--- src/rtl/mod_12_counter.sv ---
// Free-running modulo-MODULUS up-counter with a registered terminal-count flag.
// Out-of-range states collapse to zero on the next edge.
module mod_12_counter #(
    parameter int MODULUS = 12,
    parameter int WIDTH   = 4
) (
    input  logic             clk,
    input  logic             reset,
    output logic [WIDTH-1:0] count,
    output logic             tc
);

    localparam logic [WIDTH-1:0] LAST_VAL = WIDTH'(MODULUS - 1);
    localparam logic [WIDTH-1:0] ONE_VAL  = WIDTH'(1);

    logic [WIDTH-1:0] count_r;
    logic             tc_r;
    logic [WIDTH-1:0] count_nxt_s;
    logic             tc_nxt_s;

    // Next-state: wrap on the last legal value, and treat anything above it as an upset.
    always_comb begin
        count_nxt_s = '0;
        tc_nxt_s    = 1'b0;
        if (count_r >= LAST_VAL) begin
            count_nxt_s = '0;
        end else begin
            count_nxt_s = count_r + ONE_VAL;
        end
        tc_nxt_s = (count_nxt_s == LAST_VAL);
    end

    // State register; tc is computed from the next count so it lines up with count.
    always_ff @(posedge clk or negedge reset) begin
        if (!reset) begin
            count_r <= '0;
            tc_r    <= 1'b0;
        end else begin
            count_r <= count_nxt_s;
            tc_r    <= tc_nxt_s;
        end
    end

    assign count = count_r;
    assign tc    = tc_r;

endmodule

--- config.mk ---
export PLATFORM = asap7
export DESIGN_NAME = mod_12_counter
export DESIGN_NICKNAME = d
export VERILOG_FILES = /design/src/rtl/mod_12_counter.sv
export SDC_FILE = /design/constraint.sdc
export NUM_CORES = 1
export LEC_CHECK = 0
export BUFFER_PORTS_ARGS = -buffer_cell BUFx2_ASAP7_75t_R
export CORE_AREA = 1 1 5.1 5.3
export CORNER = TC
export CTS_CLUSTER_DIAMETER = 5
export CTS_CLUSTER_SIZE = 14
export DETAILED_ROUTE_END_ITERATION = 7
export DIE_AREA = 0 0 6.1 6.3
export SYNTH_ARGS = -nofsm -noshare
export SYNTH_HDL_FRONTEND = slang
export SYNTH_SLANG_ARGS = --single-unit
--- constraint.sdc ---
# times in ps, capacitances in fF
create_clock -name clk -period 400 [get_ports clk]
set_input_delay 40 -clock clk [delete_from_list [all_inputs] [get_ports clk]]
set_output_delay 40 -clock clk [all_outputs]
set_load 2 [all_outputs]
### After elaboration in Yosys (flattened, before gate mapping)

Cells that the tools add are included.

* output and inout bits: 5
* bits in latches: 0
* memories kept: 0
* bits in writable memories: 0
* input bits: 2
* word-level logic and storage cells: 6
* register bits after elaboration: 5
* memory bits (read-only): 0

* $add $sub $neg: 1
* shift-type cells: 0
* order comparisons: 1
* reductions and logical operators: 0
* equal/unequal tests: 1
* bitwise operators: 0
* div/mod/pow operators: 0
* mux-type cells: 1
* $mul: 0

Operators by type and width (number)
* $add 4x1->4 const B: 1
* $eq 4x4->1 const B: 1
* $ge 4x4->1 const B: 1
* $mux 4: 1

### Longest topological paths before layout

Gate-level depths: netlist (run 1).

* depth in word-level cells: 3
* mapped depth: 3
* mapped depth without buffers: 3

### Worst setup path before layout (run 1)

OpenSTA, ideal clock, no wires.

* kind: flip-flop to flip-flop
* start point: register count_r[0], in the netlist count[0]
* end point: register count_r[2], in the netlist count[2]
* arrival time: 143.9 ps
* required time: 381.3 ps
* cell stages (with the launch flop): 4
* setup slack: 237.4 ps
* library setup time: 18.7 ps
* clock period less this slack: 162.6 ps
* path buffers: 0
* path through: DFFASRHQNx1 -> NOR2x2 -> XNOR2x1 -> AND2x4

* longest elaborated chain between the ends: 2
* elaborated cells between the ends (all ways): 3
* classes of those cells: add/sub (1); order compare (1); mux (1)

Ends and longest elaborated chain
* start, declared: RTL line 16 `logic [WIDTH-1:0] count_r;`
* start signal, assigned: RTL line 39 `count_r <= count_nxt_s;`
* $add 4x1->4 / $ge 4x4->1 (equally long branches): RTL line 28, 25
* $mux 4 (*): RTL line 25 `if (count_r >= LAST_VAL) begin`
* net count_nxt_s[2]: RTL line 18 `logic [WIDTH-1:0] count_nxt_s;`

The timed path passes the listed nets; every way through them passes the cells marked *.

### Final worst setup path (run 1)

* start point: register count_r[2], in the netlist count[2]
* end point: output count[2]

RTL lines
* end, declared: RTL line 9 `output logic [WIDTH-1:0] count,`

No word-level cell between the ends.

==> flow_metrics.py, run 1 <==
metrics = {
    "placed_design": {
        "place_hpwl_um": 42.2,
        "placed_area_um2": 4.93,
        "gp_congestion": 0.457,
        "place_worst_setup_slack_ps": 232,
        "dp.cells": 61,
        "io_buffers": 6,
    },
    "setup_path": {
        "reg2reg_from": "count[0]",
        "setup.worst_path.class": "flop to primary output",
        "path_max_fanout": 6,
        "arrival_ps": 159,
        "reg2regPathDepth": 3,
        "end_kind": "primary output",
        "cp-start-kind": "flop",
        "critPathRequiredTime_ps": 360,
        "r2r-end": "count[2]",
        "reg2reg_slack_ps": 229,
    },
    "logic_synthesis": {
        "syn_area_um2": 3.44,
        "post_synth_num_cell_types": 14,
        "yosysSeqAreaShare_pct": 55.1,
        "yosys-top-cells-area": "DFFASRHQNx1, OA21x2, XNOR2x1",
        "ys_warn_count": 1,
        "syn_inst": 21,
        "synth_flop_cell": "DFFASRHQNx1",
        "async_flop_share_pct": 100,
        "syn_area_per_cell_um2": 0.164,
        "synth_top_area_cell": "DFFASRHQNx1",
        "yosys.cell_count.top_type": "DFFASRHQNx1",
        "synth.ff_latch_count": 5,
        "netlist_top_cells_count": "DFFASRHQNx1, INVx1, INVx2, OA21x2",
        "synth.top_cell.area_share_pct": 55.1,
    },
    "finish": {
        "design_area_um2": 5.29,
        "syn_to_final_growth_pct": 53.8,
        "layout-drive-gt1-share_pct": 58.3,
        "fin_cells": 66,
        "antennaDiodeCount": 0,
        "nets": 39,
    },
    "drt": {
        "wl_um": 54,
        "vias": 223,
        "postRouteAntennaNets": 0,
        "post-route-drc-count": 0,
        "first_iter_violations": 2,
        "routedWlPerCell_um": 0.818,
        "via_per_inst": 3.38,
        "dr.pass1.iters": 2,
    },
    "timing": {
        "tns_ps": 0,
        "fin_crit_sh_pct": 49.7,
        "fin_skew_ps": 1.35,
        "worst_pin_slew_ps": 69.8,
        "hold_viol": 0,
        "finalMaxSlewViolations": 0,
        "rsz0062_at_grt": "false",
        "slew_headroom_pct": 78.2,
        "setup_violations": 0,
        "finalWorstSetupSlack_ps": 201,
        "min_period_ps": 199,
        "max_freq_mhz": 5040,
    },
    "cts": {
        "post_cts_resized": 0,
        "numCtsBuffers": 3,
        "clk_pin_slew_ps": 12,
        "cts.sinks": 5,
        "clk_path_buf_depth": 2,
        "cts_htree_levels": 1,
        "clk_latency_ps": 35,
        "cts_setup_buffers": 0,
        "root_buffer": "BUFx2",
        "tritoncts": "built",
    },
    "floorplan": {
        "die_area_um2": 38.4,
        "die_w_um": 6.10,
        "io_pins": 7,
        "rows": 15,
        "die_h_um": 6.30,
        "core-area_um2": 16.4,
        "start_util_pct": 21.0,
    },
    "global_route": {
        "grt_use_total_pct": 2.12,
        "grt_pass1_vias": 221,
        "grt_pass1_wl_um": 87,
        "grt_max_degree": 7,
        "grt_overflow_total": 0,
    },
    "flow_run": {
        "cap_violations": 0,
    },
    "power_and_ir_drop": {
        "power_density_nw_per_um2": 4960,
        "ir_drop_uv": 1070,
        "leakagePower_nw": 4.14,
    },
    "worst_hold_path": {
        "hp-class": "input port to asynchronous set/reset pin",
    },
    "status": {
        "status": "finished, final reports clean",
    },
}
==> area by class of cell <==
class	instances	area (um2)
clock buffers	4	0.292
fillers	93	11.1
inverters	5	0.277
multi-input cells	10	1.22
flip-flops and latches	5	1.90
well taps	30	0.875
tie cells	5	0.219
repair buffers	7	0.510
==> registers in the layout (all words and copies together) (netlist names) <==
register  count
tc            1
count         4
==> logic make-up (layout without fill, tap and decap cells) <==
group           count (synthesis)  after routing  synth area share, %
flops                           5              5                 55.1
simple gates                    5              5                 16.9
buf+inv                         5             16                 8.05
compound gates                  3              3                 8.90
xor+xnor                        2              2                 9.75
other cells                     1              5                 1.27
==> layer usage <==
| layer | wire length [um] | track usage [%] | vias up | part of all wire (%) |
|---|---|---|---|---|
| M5 | 1 | 1.63 | 0 | 1.9 |
| M4 | 12 | 2.75 | 2 | 22 |
| M3 | 23 | 3.25 | 17 | 43 |
| M7 | 0 | 0 | - | 0 |
| M2 | 16 | 3.21 | 118 | 30 |
| M6 | 0 | 0 | 0 | 0 |
| M1 | - | - | 86 | - |
==> how the worst max path moves through the flow <==
| stage | from | end | slack (ps) | cells past startpoint |
|---|---|---|---|---|
| 5_1_grt | count[2] | count[2] | 195 | 2 |
| 4_1_cts | count[2] | count[2] | 200 | 2 |
| 3_3_place_gp | count[0] | count[2] | 233 | 3 |
| 6_report | count[2] | count[2] | 201 | 2 |
| 2_1_floorplan | count[0] | count[2] | 237 | 3 |
| 3_5_place_dp | count[0] | count[2] | 232 | 3 |
==> metrics by stage <==
step           utilization [%]  hold WS (ps)  total power, W
6_report                  32.3          12.5       0.0000263
5_1_grt                   32.3          11.7       0.0000272
4_1_cts                   32.3          12.6       0.0000264
3_5_place_dp              30.0          36.5       0.0000102
3_3_place_gp              30.0          36.2       0.0000102
2_1_floorplan                -          18.8      0.00000983
==> cell usage in the layout, fill, tap and decap left out, types with 2 or more instances in the layout <==
master        n
OA21x2        2
INVx1         2
BUFx2        11
TIEHIx1       5
DFFASRHQNx1   5
INVx2         2
==> critical path, cell delays in order (launching register included) <==
cell,delay (ps)
DFFASRHQNx1,85
INVx3,15
BUFx2,23
==> repair_timing <==
action | 4_1_cts | 5_1_grt
endpoints found under the hold margin | 5 | 0
hold buffers | 1 | 0
endpoints found under the setup margin | 0 | 0
==> power breakdown <==
part	switching, W	internal (W)	leakage (nW)
logic	0.000000649	0.000000258	3.07
registers	0	0.00000932	0.793
clock network	0.00000603	0.0000100	0.273
No activity file was read; power rests on OpenSTA's default activity.
==> run 2, diff against run 1 <==
Clock period 400 ps to 210 ps, I/O delays scaled along.
==> flow_metrics.py, run 2 (synthesis gave the netlist of run 1 again) <==
metrics = {
    "status": {
        "status": "finished, final reports clean",
    },
    "floorplan": {
        "rows": 15,
        "die_h_um": 6.30,
        "io_pins": 7,
        "core-area_um2": 16.4,
        "start_util_pct": 21.0,
        "die_w_um": 6.10,
        "die_area_um2": 38.4,
    },
    "finish": {
        "antennaDiodeCount": 0,
        "layout_common_cells": "BUFx2, DFFASRHQNx1, TIEHIx1",
        "layout-drive-gt1-share_pct": 59.5,
        "largest_register_ffs": 4,
        "nets": 40,
        "final_common_cell": "BUFx2",
        "utilization_pct": 32.7,
        "fillers": 95,
        "syn_to_final_growth_pct": 55.9,
        "multi_input_area_um2": 1.22,
        "regArea_um2": 1.90,
    },
    "placed_design": {
        "gp_congestion": 0.457,
        "io_buffers": 6,
        "place_worst_setup_slack_ps": 42.9,
        "place_hpwl_um": 45.8,
    },
    "power_and_ir_drop": {
        "p_sw_share_pct": 25.4,
        "p_total_w": 0.0000503,
        "clkPwrFrac_pct": 60.6,
        "comb_power_share_pct": 4.1,
        "p_int_w": 0.0000375,
        "leakagePower_nw": 4.20,
        "seqPwrFrac_pct": 35.3,
        "switching_power_w": 0.0000128,
        "power_density_nw_per_um2": 9380,
        "ir_drop_uv": 1600,
    },
    "setup_path": {
        "critPathRequiredTime_ps": 189,
        "end_kind": "primary output",
        "cp-start-kind": "flop",
        "arrival_ps": 159,
        "setup.worst_path.class": "flop to primary output",
        "path_max_fanout": 6,
    },
    "cts": {
        "clk_pin_slew_ps": 13,
        "clk_path_buf_depth": 2,
        "clk_latency_ps": 35,
        "tritoncts": "built",
        "numCtsBuffers": 3,
        "cts.sinks": 5,
        "root_buffer": "BUFx2",
        "cts_setup_buffers": 0,
        "cts_htree_levels": 1,
    },
    "timing": {
        "fin_skew_ps": 1.79,
        "hold_ws_ps": 9.05,
        "worst_pin_slew_ps": 69.5,
        "max_freq_mhz": 5560,
        "min_period_ps": 180,
        "tns_ps": 0,
        "hold_viol": 0,
        "slew_headroom_pct": 78.3,
        "fin_crit_sh_pct": 85.6,
        "setup_violations": 0,
        "finalWorstSetupSlack_ps": 30.2,
        "rsz0062_at_grt": "false",
        "finalMaxSlewViolations": 0,
    },
    "drt": {
        "routedWlPerCell_um": 0.836,
        "postRouteAntennaNets": 0,
        "first_iter_violations": 0,
        "wl_um": 56,
        "post-route-drc-count": 0,
        "vias": 229,
        "dr.pass1.iters": 1,
        "via_per_inst": 3.42,
    },
    "global_route": {
        "grt_pass1_vias": 232,
        "grt_max_degree": 7,
        "grt_use_total_pct": 2.10,
        "grt_overflow_total": 0,
        "grt_pass1_wl_um": 91,
    },
    "worst_hold_path": {
        "hp-class": "input port to asynchronous set/reset pin",
    },
    "flow_run": {
        "cap_violations": 0,
    },
}
-- run 2: changes by cell type in the layout (fill, tap and decap cells not counted), sizes merged --
cell  before  now
BUF       11   12
-- run 2: final timing paths --
| path | from | to | slack [ps] | depth (start not counted) |
|---|---|---|---|---|
| max | count[2] | count[2] | 30 | 2 |
| min | reset | count[1] | 9 | 3 |
| max reg2reg | count[0] | count[2] | 39 | 3 |
| min reg2reg | count[1] | tc | 85 | 2 |
| max in group asynchronous | reset | count[3] | 185 | 3 |
| min in group clk | count[1] | tc | 85 | 2 |
-- run 2: power by group through the flow --
stage / Sequential, W / Combinational (W) / Clock [W]
after floorplan: 0.0000181 / 0.000000632 / 0
after global placement: 0.0000181 / 0.00000143 / 0
after detailed placement: 0.0000181 / 0.00000144 / 0
after CTS: 0.0000178 / 0.00000206 / 0.0000310
after global routing: 0.0000177 / 0.00000222 / 0.0000328
final: 0.0000178 / 0.00000207 / 0.0000305
-- run 2: timing repair --
| item | CTS | global route |
|---|---|---|
| resized for setup | 0 | 0 |
| endpoints found under the hold margin | 5 | 0 |
| hold buffers | 2 | 0 |
-- run 2: area by class of cell --
class	instances	share of cell area, %
Clock buffer	4	5.43
Inverter	5	5.16
Multi-Input combinational cell	10	22.8
Sequential cell	5	35.3
Tap cell	30	16.3
Tie cell	5	4.08
Timing Repair Buffer	8	10.9
-- run 2: per-stage QoR --
step | cells | area, um2
floorplan | 25 | 3.62
global placement | 61 | 4.93
detailed placement | 61 | 4.93
CTS | 67 | 5.37
global route | 67 | 5.37
finish | 67 | 5.37
-- run 2: layer usage --
metal | GRT usage, % | up-vias | wire [um]
M7 | 0 | - | 0
M6 | 0 | 0 | 0
M5 | 1.31 | 0 | 1
M4 | 2.29 | 3 | 9
M3 | 3.09 | 16 | 22
M2 | 4.04 | 123 | 22
M1 | - | 87 | -
-- run 2: critical path: stages, from the launching register on --
cell	delay, ps
DFFASRHQNx1	84
INVx3	15
BUFx2	23
==> run 3, diff against run 2 <==
Settings changed: CAP_MARGIN set to 5, PLACE_DENSITY_LB_ADDON set to 0.25.
==> flow_metrics.py, run 3 (synthesis gave the netlist of run 1 again) <==
metrics = {
    "floorplan": {
        "start_util_pct": 21.0,
        "io_pins": 7,
        "die_w_um": 6.10,
        "die_h_um": 6.30,
        "die_area_um2": 38.4,
        "core-area_um2": 16.4,
        "rows": 15,
    },
    "placed_design": {
        "place_hpwl_um": 44.5,
        "gp_congestion": 0.457,
        "io_buffers": 6,
    },
    "setup_path": {
        "setup.worst_path.class": "flop to primary output",
        "critPathRequiredTime_ps": 189,
        "end_kind": "primary output",
        "path_max_fanout": 6,
        "arrival_ps": 158,
        "cp-start-kind": "flop",
    },
    "cts": {
        "cts_hold_buf": 2,
        "cts_htree_levels": 1,
        "clk_latency_ps": 35,
        "root_buffer": "BUFx2",
        "clk_path_buf_depth": 2,
        "cts_setup_buffers": 0,
        "post_cts_resized": 0,
        "cts.sinks": 5,
        "clk_pin_slew_ps": 12,
        "numCtsBuffers": 3,
        "tritoncts": "built",
    },
    "power_and_ir_drop": {
        "p_sw_share_pct": 24.7,
        "ir_drop_uv": 1510,
        "power_density_nw_per_um2": 9290,
        "seqPwrFrac_pct": 35.6,
        "switching_power_w": 0.0000123,
        "clkPwrFrac_pct": 60.3,
        "p_int_w": 0.0000375,
        "p_total_w": 0.0000498,
        "comb_power_share_pct": 4.0,
        "leakagePower_nw": 4.20,
    },
    "global_route": {
        "grt_overflow_total": 0,
        "grt_use_total_pct": 2.17,
        "grt_pass1_vias": 226,
        "grt_max_degree": 7,
        "grt_pass1_wl_um": 92,
    },
    "finish": {
        "layout_common_cells": "BUFx2, DFFASRHQNx1, TIEHIx1",
        "nets": 40,
        "final_common_cell": "BUFx2",
        "largest_register_ffs": 4,
        "syn_to_final_growth_pct": 55.9,
        "antennaDiodeCount": 0,
        "layout-drive-gt1-share_pct": 59.5,
    },
    "drt": {
        "routed-wl-m4_um": 6,
        "first_iter_violations": 7,
        "routedWlPerCell_um": 0.776,
        "via_per_inst": 3.24,
        "dr.pass1.iters": 2,
        "wl_um": 52,
        "dr_wl_m3_um": 23,
        "vias": 217,
        "wl_m2_um": 17,
        "postRouteAntennaNets": 0,
        "post-route-drc-count": 0,
    },
    "timing": {
        "finalMaxSlewViolations": 0,
        "setup_violations": 0,
        "max_freq_mhz": 5570,
        "fin_skew_ps": 1.88,
        "worst_pin_slew_ps": 69.6,
        "rsz0062_at_grt": "false",
        "min_period_ps": 179,
        "slew_headroom_pct": 78.3,
        "hold_viol": 0,
        "tns_ps": 0,
        "fin_crit_sh_pct": 85.4,
    },
    "flow_run": {
        "cap_violations": 0,
    },
    "worst_hold_path": {
        "hp-class": "input port to asynchronous set/reset pin",
    },
    "status": {
        "status": "finished, final reports clean",
    },
}
==> run 3: critical path: stages (launching register included) <==
cell and delay, ps:
DFFASRHQNx1 85, INVx3 15, BUFx2 23
==> run 3: per-layer routing <==
| metal | vias up | part of all wire (%) | GRT usage, % |
|---|---|---|---|
| M7 | - | 0 | 0 |
| M6 | 0 | 0 | 0 |
| M5 | 0 | 7.7 | 2.18 |
| M4 | 5 | 12 | 1.61 |
| M3 | 11 | 44 | 3.17 |
| M2 | 114 | 33 | 4.10 |
| M1 | 87 | - | - |
==> run 3: path summary, 6_finish.rpt <==
path / end / cells after the start / startpoint / slack (ps)
min reg2reg: tc / 2 / count[1] / 83
min: tc / 3 / reset / 8
max in group asynchronous: count[1] / 3 / reset / 185
min in group clk: tc / 2 / count[1] / 83
max reg2reg: count[2] / 3 / count[0] / 38
max: count[2] / 2 / count[2] / 31
==> run 3: area by class of cell <==
cell class | count | area, um2
multi-input combinational | 10 | 1.22
sequential | 5 | 1.90
clock buffer | 4 | 0.292
timing repair buffer | 8 | 0.583
tie | 5 | 0.219
inverter | 5 | 0.277
fill | 93 | 11.0
tap | 30 | 0.875
==> run 3: power by group through the flow <==
stage / sequential [W] / combinational, W / clock, W
after floorplan: 0.0000181 / 0.000000632 / 0
after global placement: 0.0000181 / 0.00000138 / 0
after detailed placement: 0.0000181 / 0.00000141 / 0
after CTS: 0.0000178 / 0.00000203 / 0.0000304
after global routing: 0.0000177 / 0.00000218 / 0.0000321
final: 0.0000178 / 0.00000201 / 0.0000301
==> run 3: through the flow <==
step                instances  utilization (%)  worst slack [ps]  hold WS (ps)  cell area [um2]
finish                     67             32.7              30.6          8.47             5.37
global route               67             32.7              23.6          8.23             5.37
CTS                        67             32.7              29.5          9.15             5.37
detailed placement         61             30.0              39.9          17.2             4.93
global placement           61             30.0              42.2          16.8             4.93
floorplan                  25                -              47.4        -0.163             3.62
